## config.mk

```make
export PLATFORM = asap7
export DESIGN_NAME = instruction_issuer
export DESIGN_NICKNAME = d
export VERILOG_FILES = /design/src/rtl/instr_pkg.sv /design/src/rtl/instr_fifo.sv /design/src/rtl/instruction_issuer.sv
export SDC_FILE = /design/constraint.sdc
export NUM_CORES = 1
export LEC_CHECK = 0
export ABC_AREA = 1
export BUFFER_PORTS_ARGS = -buffer_cell BUFx2_ASAP7_75t_R
export CAP_MARGIN = 30
export CORE_MARGIN = 3
export CORE_UTILIZATION = 47
export CORNER = TC
export CTS_CLUSTER_DIAMETER = 25
export DETAILED_ROUTE_END_ITERATION = 8
export PLACE_DENSITY = 0.69
export RECOVER_POWER = 100
export SLEW_MARGIN = 20
export SYNTH_ARGS = -nofsm -noshare
export SYNTH_HDL_FRONTEND = slang
export SYNTH_SLANG_ARGS = --single-unit
```

## constraint.sdc

```tcl
# times in ps, capacitances in fF
create_clock -name clk -period 280 [get_ports clk]
set_input_delay 28 -clock clk [delete_from_list [all_inputs] [get_ports clk]]
set_output_delay 28 -clock clk [all_outputs]
set_load 10 [all_outputs]
```

## src/rtl/instr_pkg.sv

```systemverilog
// Shared types for the instruction issuer: the 9-bit decoder instruct word and the issue FSM states.
package instr_pkg;

  localparam int unsigned SEL_W = 3;
  localparam int unsigned OP_W  = 3;

  // Field order matches the decoder's instruct bus: op[8:6], dst[5:3], src[2:0]
  typedef struct packed {
    logic [OP_W-1:0]  op;
    logic [SEL_W-1:0] dst;
    logic [SEL_W-1:0] src;
  } instr_t;

  localparam int unsigned INSTR_W = $bits(instr_t);

  localparam instr_t INSTR_NOP = '0;

  typedef enum logic {
    IDLE,
    HOLD
  } state_t;

endpackage

```

## src/rtl/instr_fifo.sv

```systemverilog
// Show-ahead FIFO with a separate occupancy count so full and empty are never ambiguous.
module instr_fifo #(
  parameter int unsigned DEPTH = 4,
  parameter int unsigned WIDTH = 17
) (
  input  logic                     clk,
  input  logic                     rst,
  input  logic                     clear,
  input  logic                     push,
  input  logic                     pop,
  input  logic [WIDTH-1:0]         wdata,
  output logic [WIDTH-1:0]         rdata,
  output logic                     full,
  output logic                     empty,
  output logic [$clog2(DEPTH):0]   count
);

  localparam int unsigned PTR_W = $clog2(DEPTH);
  localparam int unsigned CNT_W = PTR_W + 1;

  logic [WIDTH-1:0] mem [DEPTH];
  logic [PTR_W-1:0] wr_ptr;
  logic [PTR_W-1:0] rd_ptr;
  logic             do_push;
  logic             do_pop;

  assign full    = (count == CNT_W'(DEPTH));
  assign empty   = (count == '0);
  assign do_push = push && !full && !clear;
  assign do_pop  = pop && !empty && !clear;
  assign rdata   = mem[rd_ptr];

  // Storage carries no reset; validity is tracked by the pointers and count
  always_ff @(posedge clk) begin
    if (do_push) begin
      mem[wr_ptr] <= wdata;
    end
  end

  always_ff @(posedge clk) begin
    if (rst || clear) begin
      wr_ptr <= '0;
      rd_ptr <= '0;
      count  <= '0;
    end else begin
      if (do_push) begin
        wr_ptr <= wr_ptr + PTR_W'(1);
      end
      if (do_pop) begin
        rd_ptr <= rd_ptr + PTR_W'(1);
      end
      case ({do_push, do_pop})
        2'b10:   count <= count + CNT_W'(1);
        2'b01:   count <= count - CNT_W'(1);
        default: count <= count;
      endcase
    end
  end

endmodule

```

## src/rtl/instruction_issuer.sv

```systemverilog
// Queue-driven issuer: buffers instruction fields and drives each packed word onto the
// decoder's instruct bus for max(hold,1) cycles, back-to-back when more work is queued.
module instruction_issuer
  import instr_pkg::*;
#(
  parameter int unsigned DEPTH  = 4,
  parameter int unsigned HOLD_W = 8
) (
  input  logic                     clk,
  input  logic                     rst,
  input  logic                     flush,
  input  logic                     in_valid,
  output logic                     in_ready,
  input  logic [SEL_W-1:0]         in_src,
  input  logic [SEL_W-1:0]         in_dst,
  input  logic [OP_W-1:0]          in_op,
  input  logic [HOLD_W-1:0]        in_hold,
  output logic [INSTR_W-1:0]       instruct,
  output logic                     issue_busy,
  output logic                     issue_pulse,
  output logic [$clog2(DEPTH):0]   fifo_count
);

  localparam int unsigned ENTRY_W = INSTR_W + HOLD_W;

  instr_t              in_word;
  instr_t              head_word;
  logic [HOLD_W-1:0]   head_hold;
  logic [ENTRY_W-1:0]  head_entry;
  logic                fifo_full;
  logic                fifo_empty;
  logic                push;
  logic                pop;

  state_t              state_q;
  state_t              state_d;
  instr_t              instr_q;
  instr_t              instr_d;
  logic                busy_d;
  logic                pulse_d;
  logic [HOLD_W-1:0]   cnt_q;
  logic [HOLD_W-1:0]   cnt_d;

  assign in_word  = {in_op, in_dst, in_src};
  assign in_ready = !fifo_full;
  assign push     = in_valid && in_ready && !flush;
  assign {head_word, head_hold} = head_entry;
  assign instruct = instr_q;

  instr_fifo #(
    .DEPTH (DEPTH),
    .WIDTH (ENTRY_W)
  ) u_fifo (
    .clk   (clk),
    .rst   (rst),
    .clear (flush),
    .push  (push),
    .pop   (pop),
    .wdata ({in_word, in_hold}),
    .rdata (head_entry),
    .full  (fifo_full),
    .empty (fifo_empty),
    .count (fifo_count)
  );

  // Next-state and output decode; a zero hold loads the counter as if hold were 1
  always_comb begin
    state_d = state_q;
    instr_d = instr_q;
    busy_d  = issue_busy;
    pulse_d = 1'b0;
    cnt_d   = cnt_q;
    pop     = 1'b0;

    if (flush) begin
      state_d = IDLE;
      instr_d = INSTR_NOP;
      busy_d  = 1'b0;
      cnt_d   = '0;
    end else begin
      case (state_q)
        IDLE: begin
          if (!fifo_empty) begin
            pop     = 1'b1;
            instr_d = head_word;
            cnt_d   = (head_hold == '0) ? '0 : head_hold - HOLD_W'(1);
            pulse_d = 1'b1;
            busy_d  = 1'b1;
            state_d = HOLD;
          end
        end
        HOLD: begin
          if (cnt_q != '0) begin
            cnt_d = cnt_q - HOLD_W'(1);
          end else if (!fifo_empty) begin
            pop     = 1'b1;
            instr_d = head_word;
            cnt_d   = (head_hold == '0) ? '0 : head_hold - HOLD_W'(1);
            pulse_d = 1'b1;
          end else begin
            instr_d = INSTR_NOP;
            busy_d  = 1'b0;
            state_d = IDLE;
          end
        end
        default: begin
          state_d = IDLE;
          instr_d = INSTR_NOP;
          busy_d  = 1'b0;
          cnt_d   = '0;
        end
      endcase
    end
  end

  always_ff @(posedge clk) begin
    if (rst) begin
      state_q     <= IDLE;
      instr_q     <= INSTR_NOP;
      issue_busy  <= 1'b0;
      issue_pulse <= 1'b0;
      cnt_q       <= '0;
    end else begin
      state_q     <= state_d;
      instr_q     <= instr_d;
      issue_busy  <= busy_d;
      issue_pulse <= pulse_d;
      cnt_q       <= cnt_d;
    end
  end

endmodule

```

==> results.md, run 1 <==
| Quantity | Reported | Unit |
|---|---|---|
| Via density per instance | 6.35 | - |
| Type of destination of the critical path | register | - |
| Vias in the first global route | 4326 | - |
| Complex-gate fraction of the synthesized area | 25.4 | % |
| Number of cells after detailed placement | 660 | - |
| Drt pass-1 iters | 4 | - |
| Top cell by count, worst path | BUFx6f_ASAP7_75t_R | - |
| Slowest cell delay on critical path | 70 | ps |
| Largest fanout on the critical path | 7 | - |
| Sum of negative setup slack | -151 | ps |
| Wire length the detailed router placed on M2 | 533 | um |
| Overall Global Routing Usage | 4.78 | % |
| Layout overhead on the synthesized area | 17.8 | % |
| Max Clock Freq | 3440 | MHz |
| Count of mapped cells out of synthesis | 524 | - |
| Cell count along the critical path | 11 | - |
| Buffers from clock root to sink, at most | 2 | - |
| Buffer and inverter count on the worst path | 3 | - |
| Post-Synthesis Cell Area | 68.7 | um^2 |
| Clock share of power | 26.4 | % |
| Combinational power share | 23.4 | % |
| Portion of the post-synthesis area used by sequential elements | 41.2 | % |
| Final routed wire length divided by cell count | 1.73 | um |
| Register clock-pin slew on the reported worst setup and hold paths | 26 | ps |
| Number of warning messages in the yosys log | 1 | - |
| Full die area | 327 | um^2 |
| Number of violations reported at the end of detailed-routing iteration 0 | 70 | - |
| Final Worst Setup Slack | -10.5 | ps |
| RSZ-0062 raised after global routing | yes | - |
| Net switching power of the design | 0.285 | mW |
| Number of nets in the finished design | 655 | - |
| Core utilization of the finished layout | 57.8 | % |
| Final hold violation count | 0 | - |
| Min-Delay Path Class | input pin to register | - |
| Main combinational cell family by area after synthesis | compound AO/OA/AOI/OAI gates | - |
| Worst slew margin relative to its limit | 74.8 | % |
| Number of sinks handled by clock tree synthesis | 97 | - |
| Simple-Gate Fraction of Synth Area | 24.4 | % |
| Final worst-path cycle share | 104 | % |
| Worst hold slack | 3.85 | ps |
| Horizontal die dimension | 18.1 | um |
| Setup WS pre-CTS | -14.1 | ps |
| Gp weighted congestion | 0.532 | - |
| First-pass GRT wire length | 2.05 | mm |
| Ports placed on the boundary | 36 | - |
| Hold Path Depth | 3 | - |
| Core area | 140 | um^2 |
| Port bufs | 35 | - |
| Max-cap violation count | 0 | - |
| Remaining antenna violation count after routing | 0 | - |
| Family of cells with the greatest summed delay on the critical path | simple AND/OR/NAND/NOR gates | - |
| Sequential Area | 28.3 | um^2 |
| Switching fraction of total power | 27.1 | % |
| Layout Cells excl Fill | 725 | - |
| Max-slew violation count | 0 | - |
| Area share of xor/xnor cells in the synthesized design | 1.87 | % |
| Cell Pwr Density | 13000 | mW/mm^2 |
| Initial cell density of the core | 49.1 | % |
| Post-place instance area | 75.1 | um^2 |
| Clock Latency Late Sink | 65 | ps |
| Routed length on M4 | 99 | um |
| Run status | finished, violations left | - |
| Type of origin of the critical path | register | - |
| Depth of the most critical reg-to-reg path | 11 | - |
| Sum of M3 wire segment lengths after detailed routing | 577 | um |
| # rows | 43 | - |
| Violations in the final reports | setup timing | - |
| Largest net degree at the start of global routing | 23 | - |
| Slowest stage cell on the critical path | DFFHQNx2_ASAP7_75t_R | - |
| # setup viols final | 24 | - |
| Clock root buffer | BUFx4_ASAP7_75t_R | - |
| Post-detail-place hpwl | 946 | um |
| Synthesized Nets | 545 | - |
| Share of layout cells above drive strength 1 | 30.4 | % |
| Maximum clock skew at final layout | 4.46 | ps |
| FF+latch count, synth | 97 | - |
| Arrival time worst endpoint | 343 | ps |
| Slew at the pin closest to its max-slew limit | 80.6 | ps |
| DIE HEIGHT | 18.1 | um |
| Design area | 80.9 | um^2 |
| Number of levels in the clock H-tree | 3 | - |
| Required @ worst endpoint | 332 | ps |
| DRC errors left | 0 | - |
| Area of the multi-input gates | 35.5 | um^2 |
| VDD IR-drop max | 5.31 | mV |
| Total via count in the routed design | 4604 | - |
| Overall routed net length | 1.26 | mm |
| Number of filler instances in the final layout | 749 | - |
| Class of the most critical setup path | register to register | - |
| TritonCTS buffer count | 9 | - |
| Adder and majority gate portion of the synthesized area | 0 | % |
| Final global-route overflow total | 0 | - |
| Post-layout min period | 290 | ps |
| TritonCTS clock tree | built | - |
| Average cell area after synthesis | 0.131 | um^2 |
| Register share of total power | 50.2 | % |
| Number of different library cells in the post-synthesis netlist | 28 | - |
| Number of antenna repair diodes | 0 | - |
| Post-layout total power | 1.05 | mW |
| Internal power | 0.768 | mW |
| Series of cell instances along the critical path | BUFx6f > BUFx6f > OAI21x1 > NOR2x1 > NOR2x2 > NOR2x2 > AND2x4 > AOI21x1 > BUFx6f > OAI21x1 > AOI21x1 | - |
| Static power due to leakage | 74.7 | nW |
kinds of logic (layout without fill, tap and decap cells):
logic type | Yosys count | in the layout
and+or+nand+nor | 177 | 177
AOI/OAI and AO/OA | 176 | 176
DFF | 97 | 97
buffers and inverters | 66 | 181
xor gates and xnor gates | 8 | 8
synth_stat cells:
| master | count | area [um^2] |
|---|---|---|
| BUFx4f_ASAP7_75t_R | 2 | 0.233 |
| INVx5_ASAP7_75t_R | 1 | 0.102 |
| INVx2_ASAP7_75t_R | 2 | 0.117 |
| NOR3x1_ASAP7_75t_R | 2 | 0.321 |
| AND2x2_ASAP7_75t_R | 7 | 0.612 |
| AND2x4_ASAP7_75t_R | 1 | 0.146 |
| OR4x1_ASAP7_75t_R | 1 | 0.102 |
| NOR2x2_ASAP7_75t_R | 17 | 2.48 |
| OA211x2_ASAP7_75t_R | 1 | 0.117 |
| NAND2x2_ASAP7_75t_R | 1 | 0.146 |
| BUFx3_ASAP7_75t_R | 6 | 0.525 |
| INVx1_ASAP7_75t_R | 34 | 1.49 |
| OA21x2_ASAP7_75t_R | 11 | 1.12 |
| AO32x1_ASAP7_75t_R | 11 | 1.28 |
| BUFx12f_ASAP7_75t_R | 3 | 0.787 |
| AO21x1_ASAP7_75t_R | 105 | 9.19 |
| NOR2x1_ASAP7_75t_R | 101 | 8.84 |
| DFFHQNx1_ASAP7_75t_R | 97 | 28.3 |
| AND3x1_ASAP7_75t_R | 7 | 0.612 |
| BUFx2_ASAP7_75t_R | 13 | 0.948 |
| OR3x1_ASAP7_75t_R | 5 | 0.437 |
| BUFx6f_ASAP7_75t_R | 4 | 0.583 |
| NAND2x1_ASAP7_75t_R | 35 | 3.06 |
| XOR2x2_ASAP7_75t_R | 8 | 1.28 |
| OAI22x1_ASAP7_75t_R | 4 | 0.583 |
| INVx8_ASAP7_75t_R | 1 | 0.146 |
| AOI21x1_ASAP7_75t_R | 20 | 2.33 |
| OAI21x1_ASAP7_75t_R | 24 | 2.80 |
power groups by stage:
| stage | clock, mW | sequential [mW] | combinational, mW |
|---|---|---|---|
| final | 0.278 | 0.529 | 0.246 |
| after floorplan | 0 | 0.542 | 0.193 |
| after global routing | 0.293 | 0.532 | 0.259 |
| after detailed placement | 0 | 0.547 | 0.234 |
| after CTS | 0.281 | 0.529 | 0.243 |
| after global placement | 0 | 0.547 | 0.230 |
layout by cell type, fill, tap and decap left out:
cell type,n
BUFx4f_ASAP7_75t_R,3
BUFx3_ASAP7_75t_R,37
AND2x2_ASAP7_75t_R,7
BUFx4_ASAP7_75t_R,9
NAND2x2_ASAP7_75t_R,1
OAI22x1_ASAP7_75t_R,4
XOR2x2_ASAP7_75t_R,8
NOR3x1_ASAP7_75t_R,2
OAI21x1_ASAP7_75t_R,24
BUFx2_ASAP7_75t_R,83
INVx5_ASAP7_75t_R,1
BUFx24_ASAP7_75t_R,2
NOR2x2_ASAP7_75t_R,17
INVx8_ASAP7_75t_R,1
OR3x1_ASAP7_75t_R,5
AO21x1_ASAP7_75t_R,105
DFFHQNx1_ASAP7_75t_R,96
NAND2x1_ASAP7_75t_R,35
OA21x2_ASAP7_75t_R,11
AND3x1_ASAP7_75t_R,7
AOI21x1_ASAP7_75t_R,20
OA211x2_ASAP7_75t_R,1
INVx3_ASAP7_75t_R,1
BUFx6f_ASAP7_75t_R,9
NOR2x1_ASAP7_75t_R,101
INVx1_ASAP7_75t_R,34
INVx2_ASAP7_75t_R,1
AO32x1_ASAP7_75t_R,11
OR4x1_ASAP7_75t_R,1
DFFHQNx2_ASAP7_75t_R,1
AND2x4_ASAP7_75t_R,1
metal layers:
layer | vias up | GRT usage [%] | part of all wire [%]
M1 | 1948 | - | -
M5 | 0 | 1.74 | 3.6
M2 | 2445 | 11.1 | 42
M4 | 38 | 1.53 | 7.9
M6 | 0 | 0 | 0
M7 | - | 0 | 0
M3 | 173 | 8.92 | 46
timing repair:
| action | CTS | global route |
|---|---|---|
| endpoints found under the setup margin | 8 | 13 |
| hold buffers | 28 | 10 |
| pin swaps | 6 | 10 |
| gates cloned | 1 | 0 |
| resized for setup | 1 | 1 |
| setup buffers | 6 | 4 |
| hold endpoints to repair | 68 | 30 |
worst reg2reg max path: stages, from the launching register on:
cell                  delay (ps)
DFFHQNx2_ASAP7_75t_R          70
BUFx6f_ASAP7_75t_R            28
BUFx6f_ASAP7_75t_R            22
OAI21x1_ASAP7_75t_R           12
NOR2x1_ASAP7_75t_R            19
NOR2x2_ASAP7_75t_R            16
NOR2x2_ASAP7_75t_R            18
AND2x4_ASAP7_75t_R            26
AOI21x1_ASAP7_75t_R           14
BUFx6f_ASAP7_75t_R            25
OAI21x1_ASAP7_75t_R           15
AOI21x1_ASAP7_75t_R           13
cell type report:
cell class,count,area share [%]
multi-input combinational,361,43.8
sequential,97,35.0
timing repair buffer,127,13.0
tap,86,3.10
clock buffer,16,2.72
inverter,38,2.31
final timing paths:
kind	slack [ps]	end	start
worst max-delay path	-10	cnt_q[1]	register
worst min-delay path	4	u_fifo.mem[2][0]	in_hold[0]
worst max register to register	-10	cnt_q[1]	register
worst min register to register	67	instruct[4]	instruct[4]
state kept, by name (all words and copies together), names as in the netlist, named ones only:
| register | cells |
|---|---|
| u_fifo.wr_ptr | 2 |
| issue_pulse | 1 |
| instruct | 9 |
| issue_busy | 1 |
| u_fifo.mem | 68 |
| u_fifo.count | 3 |
| cnt_q | 8 |
| state_q | 1 |
| u_fifo.rd_ptr | 2 |
Note: power is estimated with default switching activity, not from simulation.
==> run 2, diff against run 1 <==
Settings changed: ABC_AREA 1 to 0.
==> results.md, run 2 <==
| Quantity | Reported | Unit |
|---|---|---|
| Number of antenna repair diodes | 0 | - |
| Most used flip-flop cell after synthesis | DFFHQNx1_ASAP7_75t_R | - |
| Capture point of the worst reg-to-reg path | cnt_q[2] | - |
| # setup viols final | 9 | - |
| TritonCTS buffer count | 9 | - |
| Number of nets in the finished design | 658 | - |
| Uppermost routed layer | M5 | - |
| Via density per instance | 6.50 | - |
| Largest Register | u_fifo.mem | - |
| Final Worst Setup Slack | -46.8 | ps |
| Buffers from clock root to sink, at most | 2 | - |
| Commonest cells after routing, fill and taps aside | DFFHQNx1_ASAP7_75t_R, AO21x1_ASAP7_75t_R, BUFx2_ASAP7_75t_R | - |
| Layout Cells excl Fill | 730 | - |
| Drt pass-1 iters | 4 | - |
| Register clock-pin slew on the reported worst setup and hold paths | 30 | ps |
| Post-Synthesis Cell Area | 69.3 | um^2 |
| Final worst-path cycle share | 117 | % |
| Slowest cell delay on critical path | 75 | ps |
| Wire length the detailed router placed on M2 | 566 | um |
| Commonest non-fill, non-tap cell in the layout | DFFHQNx1_ASAP7_75t_R | - |
| Horizontal die dimension | 18.1 | um |
| Total via count in the routed design | 4747 | - |
| Setup WS pre-CTS | -36.9 | ps |
| Clock Latency Late Sink | 67 | ps |
| Maximum clock skew at final layout | 4.61 | ps |
| Register share of total power | 46.4 | % |
| Switching fraction of total power | 26.8 | % |
| Number of violations reported at the end of detailed-routing iteration 0 | 96 | - |
| Number of warning messages in the yosys log | 1 | - |
| Area fraction of the dominant cell type after synthesis | 40.8 | % |
| VDD IR-drop max | 4.79 | mV |
| Portion of the post-synthesis area used by sequential elements | 40.8 | % |
| Combinational power share | 26.4 | % |
| Type of origin of the critical path | register | - |
| DIE HEIGHT | 18.1 | um |
| Overall Global Routing Usage | 4.88 | % |
| Slew at the pin closest to its max-slew limit | 105 | ps |
| Vias in the first global route | 4518 | - |
| Design area | 83.9 | um^2 |
| Sum of negative setup slack | -326 | ps |
| Post-layout min period | 327 | ps |
| Port bufs | 35 | - |
| Clock root buffer | BUFx4_ASAP7_75t_R | - |
| Largest fanout on the critical path | 10 | - |
| TritonCTS clock tree | built | - |
| Cell type with the largest total area after synthesis | DFFHQNx1_ASAP7_75t_R | - |
| Number of levels in the clock H-tree | 3 | - |
| First-pass GRT wire length | 2.12 | mm |
| Slowest stage cell on the critical path | DFFHQNx1_ASAP7_75t_R | - |
| Routed length on M4 | 90 | um |
| Final routed wire length divided by cell count | 1.78 | um |
| Sum of M3 wire segment lengths after detailed routing | 596 | um |
| Arrival time worst endpoint | 390 | ps |
| Layout overhead on the synthesized area | 21.0 | % |
| Core area | 144 | um^2 |
| Final global-route overflow total | 0 | - |
| Initial cell density of the core | 48.3 | % |
| Top cells by instance count after synthesis | DFFHQNx1_ASAP7_75t_R, AO21x1_ASAP7_75t_R, NOR2x1_ASAP7_75t_R, AND2x2_ASAP7_75t_R, OA21x2_ASAP7_75t_R | - |
| Final hold violation count | 0 | - |
| Share of flip-flops with an asynchronous set or reset after synthesis | 0 | % |
| Leading cell types by total area after synthesis | DFFHQNx1_ASAP7_75t_R, AO21x1_ASAP7_75t_R, NOR2x1_ASAP7_75t_R, AND2x2_ASAP7_75t_R, OA21x2_ASAP7_75t_R | - |
| Count of mapped cells out of synthesis | 514 | - |
| Net switching power of the design | 0.299 | mW |
| Gp weighted congestion | 0.542 | - |
| Cell Pwr Density | 13300 | mW/mm^2 |
| Required @ worst endpoint | 343 | ps |
| Worst slew margin relative to its limit | 67.1 | % |
| Worst reg-to-reg setup slack | -47 | ps |
| Number of different library cells in the post-synthesis netlist | 33 | - |
| Number of sinks handled by clock tree synthesis | 97 | - |
| Cell with the most instances after synthesis | DFFHQNx1_ASAP7_75t_R | - |
| Source of the worst hold timing path | rst | - |
| DRC errors left | 0 | - |
| FF+latch count, synth | 97 | - |
| Run status | finished, violations left | - |
| Family of cells with the greatest summed delay on the critical path | simple AND/OR/NAND/NOR gates | - |
| Type of destination of the critical path | register | - |
| Number of cells after detailed placement | 670 | - |
| Clock share of power | 27.2 | % |
| Synthesized Nets | 535 | - |
| Max Clock Freq | 3060 | MHz |
| Full die area | 329 | um^2 |
| Remaining antenna violation count after routing | 0 | - |
| End point of the worst hold path | u_fifo.count[1] | - |
| Post-detail-place hpwl | 931 | um |
| Internal power | 0.815 | mW |
| Class of the most critical setup path | register to register | - |
| Flip-flop count of the largest register, all copies and words added | 68 | - |
| Max-cap violation count | 0 | - |
| # rows | 44 | - |
| Static power due to leakage | 78.2 | nW |
| Post-layout total power | 1.11 | mW |
| Max-slew violation count | 0 | - |
| Min-Delay Path Class | input pin to register | - |
| Average cell area after synthesis | 0.135 | um^2 |
| Ports placed on the boundary | 36 | - |
| RSZ-0062 raised after global routing | yes | - |
| Hold Path Depth | 4 | - |
| Violations in the final reports | setup timing | - |
| Series of cell instances along the critical path | BUFx6f > AND2x2 > AOI211x1 > OR4x2 > OR5x1 > BUFx3 > AND3x1 > OA21x2 | - |
| Overall routed net length | 1.30 | mm |
| Largest net degree at the start of global routing | 35 | - |
| Share of layout cells above drive strength 1 | 43.5 | % |
| Depth of the most critical reg-to-reg path | 8 | - |
| Post-place instance area | 78.0 | um^2 |
| Buffer and inverter count on the worst path | 2 | - |
run 2: cell count changes in the layout (fill, tap and decap cells not counted), sizes merged, moves of 9 or more:
cell	delta
OA21	+17
AO32	-10
OAI21	-13
OR2	+12
BUF	+15
NOR2	-45
XNOR2	+9
NAND2	-21
AND2	+29
AOI211	+12
AOI21	-15
AO211	+12
AO21	-18
run 2: cell families (layout without fill, tap and decap cells):
kind of cell / count (synthesis) / count (layout) / share of synthesized area (%)
buffers and inverters: 61 / 189 / 5.72
AO/OA/AOI/OAI: 176 / 176 / 29.1
flip-flops: 97 / 97 / 40.8
AND/OR/NAND/NOR: 169 / 169 / 21.9
XOR/XNOR: 11 / 11 / 2.54
run 2: final cells by class:
cell class / instances / area (um^2)
timing repair buffer: 144 / 11.8
inverter: 29 / 1.33
fill: 721 / 59.8
clock buffer: 14 / 2.19
sequential: 97 / 28.3
clock inverter: 2 / 0.452
multi-input combinational: 356 / 37.2
tap: 88 / 2.57
run 2: timing repair:
action / CTS / global route
setup endpoints to repair: 8 / 32
pin swaps: 3 / 7
resized for setup: 6 / 6
cloned: 2 / 0
hold buffers: 37 / 1
setup buffers: 3 / 1
endpoints found under the hold margin: 69 / 2
run 2: worst max-delay path by stage:
stage                     slack, ps  cells past startpoint      from        to
after floorplan                 -31                      7  register  cnt_q[5]
after global placement          -31                      7  register  cnt_q[5]
after detailed placement        -37                      7  register  cnt_q[5]
after CTS                       -42                      7  register  cnt_q[1]
after global routing            -53                      8  register  cnt_q[2]
final                           -47                      8  register  cnt_q[2]
run 2: power groups by stage:
| stage | logic [mW] | registers, mW | clock network, mW |
|---|---|---|---|
| floorplan | 0.225 | 0.532 | 0 |
| global route | 0.308 | 0.519 | 0.319 |
| detailed placement | 0.283 | 0.534 | 0 |
| global placement | 0.279 | 0.534 | 0 |
| CTS | 0.295 | 0.517 | 0.307 |
| finish | 0.294 | 0.517 | 0.303 |
run 2: metal layers:
layer	vias to the layer above	GRT usage (%)
M1	2004	-
M2	2543	11.1
M3	165	9.43
M4	35	1.15
M5	0	1.95
M6	0	0
M7	-	0
run 2: through the flow:
stage | utilization (%) | hold slack, ps
4_1_cts | 58.4 | 0.667
5_1_grt | 58.4 | 2.75
3_5_place_dp | 54.3 | 52.4
3_3_place_gp | 54.3 | 52.3
6_report | 58.4 | 4.53
2_1_floorplan | - | 36.2
run 2: worst min-delay path, delay by kind of cell:
kind | cells | cell delay [ps]
AOI/OAI and AO/OA | 1 | 8
buffers and inverters | 2 | 31
and+or+nand+nor | 1 | 22
==> run 3, diff against run 2 <==
Settings changed: PLACE_DENSITY 0.69 to 0.71.
Clock period 280 ps to 370 ps, I/O delays scaled along.
==> results.md, run 3 (synthesis gave the netlist of run 2 again) <==
| Quantity | Reported | Unit |
|---|---|---|
| Run status | completed | - |
| DRC errors left | 0 | - |
| Buffers from clock root to sink, at most | 2 | - |
| Sequential Area | 28.3 | um^2 |
| Largest Register | u_fifo.mem | - |
| Static power due to leakage | 64.6 | nW |
| Overall Global Routing Usage | 4.36 | % |
| Cell Pwr Density | 10000 | mW/mm^2 |
| Clock Latency Late Sink | 68 | ps |
| Resized cells post-CTS | 0 | - |
| Final global-route overflow total | 0 | - |
| Initial cell density of the core | 48.3 | % |
| Max-cap violation count | 0 | - |
| Final hold violation count | 0 | - |
| Largest fanout on the critical path | 20 | - |
| Port bufs | 35 | - |
| Gp weighted congestion | 0.534 | - |
| Type of destination of the critical path | register | - |
| Number of antenna repair diodes | 0 | - |
| Type of origin of the critical path | register | - |
| Vias in the first global route | 3966 | - |
| Number of levels in the clock H-tree | 3 | - |
| Number of filler instances in the final layout | 747 | - |
| Area of the multi-input gates | 37.1 | um^2 |
| Total via count in the routed design | 4413 | - |
| Layout overhead on the synthesized area | 9.76 | % |
| Largest net degree at the start of global routing | 40 | - |
| Final Worst Setup Slack | 16.8 | ps |
| # setup viols final | 0 | - |
| TritonCTS clock tree | built | - |
| Max Clock Freq | 2830 | MHz |
| Class of the most critical setup path | register to register | - |
| Share of layout cells above drive strength 1 | 34.8 | % |
| Post-layout min period | 353 | ps |
| RSZ-0062 raised after global routing | no | - |
| Post-CTS setup buffer count | 0 | - |
| Ports placed on the boundary | 36 | - |
| TritonCTS buffer count | 9 | - |
| Flip-flop count of the largest register, all copies and words added | 68 | - |
| Post-detail-place hpwl | 824 | um |
| Horizontal die dimension | 18.1 | um |
| Worst hold slack | 5.80 | ps |
| Hold Buf Count CTS | 18 | - |
| Post-layout total power | 0.762 | mW |
| Final worst-path cycle share | 95.5 | % |
| Number of violations reported at the end of detailed-routing iteration 0 | 83 | - |
| First-pass GRT wire length | 1.88 | mm |
| Clock root buffer | BUFx4_ASAP7_75t_R | - |
| Setup WS pre-CTS | 25.6 | ps |
| Commonest non-fill, non-tap cell in the layout | DFFHQNx1_ASAP7_75t_R | - |
| Slew at the pin closest to its max-slew limit | 172 | ps |
| Number of sinks handled by clock tree synthesis | 97 | - |
| Commonest cells after routing, fill and taps aside | DFFHQNx1_ASAP7_75t_R, AO21x1_ASAP7_75t_R, NOR2x1_ASAP7_75t_R | - |
| Layout Cells excl Fill | 651 | - |
| Worst slew margin relative to its limit | 46.4 | % |
| VDD IR-drop max | 2.46 | mV |
| Min-Delay Path Class | input pin to register | - |
| Sum of negative setup slack | 0 | ps |
| Full die area | 329 | um^2 |
| Required @ worst endpoint | 433 | ps |
| Number of cells after detailed placement | 617 | - |
| Number of nets in the finished design | 579 | - |
| Max-slew violation count | 0 | - |
| Arrival time worst endpoint | 416 | ps |
| DIE HEIGHT | 18.1 | um |
| Via density per instance | 6.78 | - |
| Drt pass-1 iters | 4 | - |
| Overall routed net length | 1.18 | mm |
| Final routed wire length divided by cell count | 1.82 | um |
| Maximum clock skew at final layout | 5.73 | ps |
| Remaining antenna violation count after routing | 0 | - |
| # rows | 44 | - |
| Register clock-pin slew on the reported worst setup and hold paths | 29 | ps |
| Core area | 144 | um^2 |
==> run 3: cell types whose count changed in the layout (fill, tap and decap cells not counted), sizes merged <==
cell  change
INV       +2
BUF      -81
==> run 3: routing by layer <==
layer  wire [um]  global-route usage, %
M7             0                      0
M6             0                      0
M5            47                   1.94
M4            86                   1.28
M3           541                   8.05
M2           507                   9.99
==> run 3: per-stage QoR <==
step                      area [um^2]  utilization (%)
final                            76.1             53.0
after global routing             76.1             53.0
after detailed placement         73.2             50.9
after floorplan                  69.3                -
after CTS                        76.4             53.2
after global placement           73.2             50.9
==> run 3: cell type report <==
type                            instances  share of cell area, %
Clock inverter                          4                  0.824
Tap cell                               88                   3.37
Sequential cell                        97                   37.2
Inverter                               29                   1.74
Clock buffer                           12                   1.72
Timing Repair Buffer                   65                   6.44
Multi-Input combinational cell        356                   48.7
==> run 3: power by group <==
group	total, mW	internal [mW]	switching [mW]
Clock	0.178	0.0699	0.108
Sequential	0.393	0.365	0.0277
Combinational	0.190	0.108	0.0823
==> run 3: path summary, 6_finish.rpt <==
kind	to	slack [ps]	depth (start not counted)	startpoint
worst max-delay path	cnt_q[1]	17	6	register
worst min-delay path	u_fifo.count[1]	6	3	flush
worst max register to register	cnt_q[1]	17	6	register
worst min register to register	instruct[4]	52	1	instruct[4]
==> run 3: worst max-delay path, stage by stage, from the launching register on <==
cell,delay (ps)
DFFHQNx1_ASAP7_75t_R,65
INVx2_ASAP7_75t_R,50
AOI211x1_ASAP7_75t_R,43
OR4x1_ASAP7_75t_R,55
OR5x1_ASAP7_75t_R,62
OA211x2_ASAP7_75t_R,46
OA21x2_ASAP7_75t_R,24
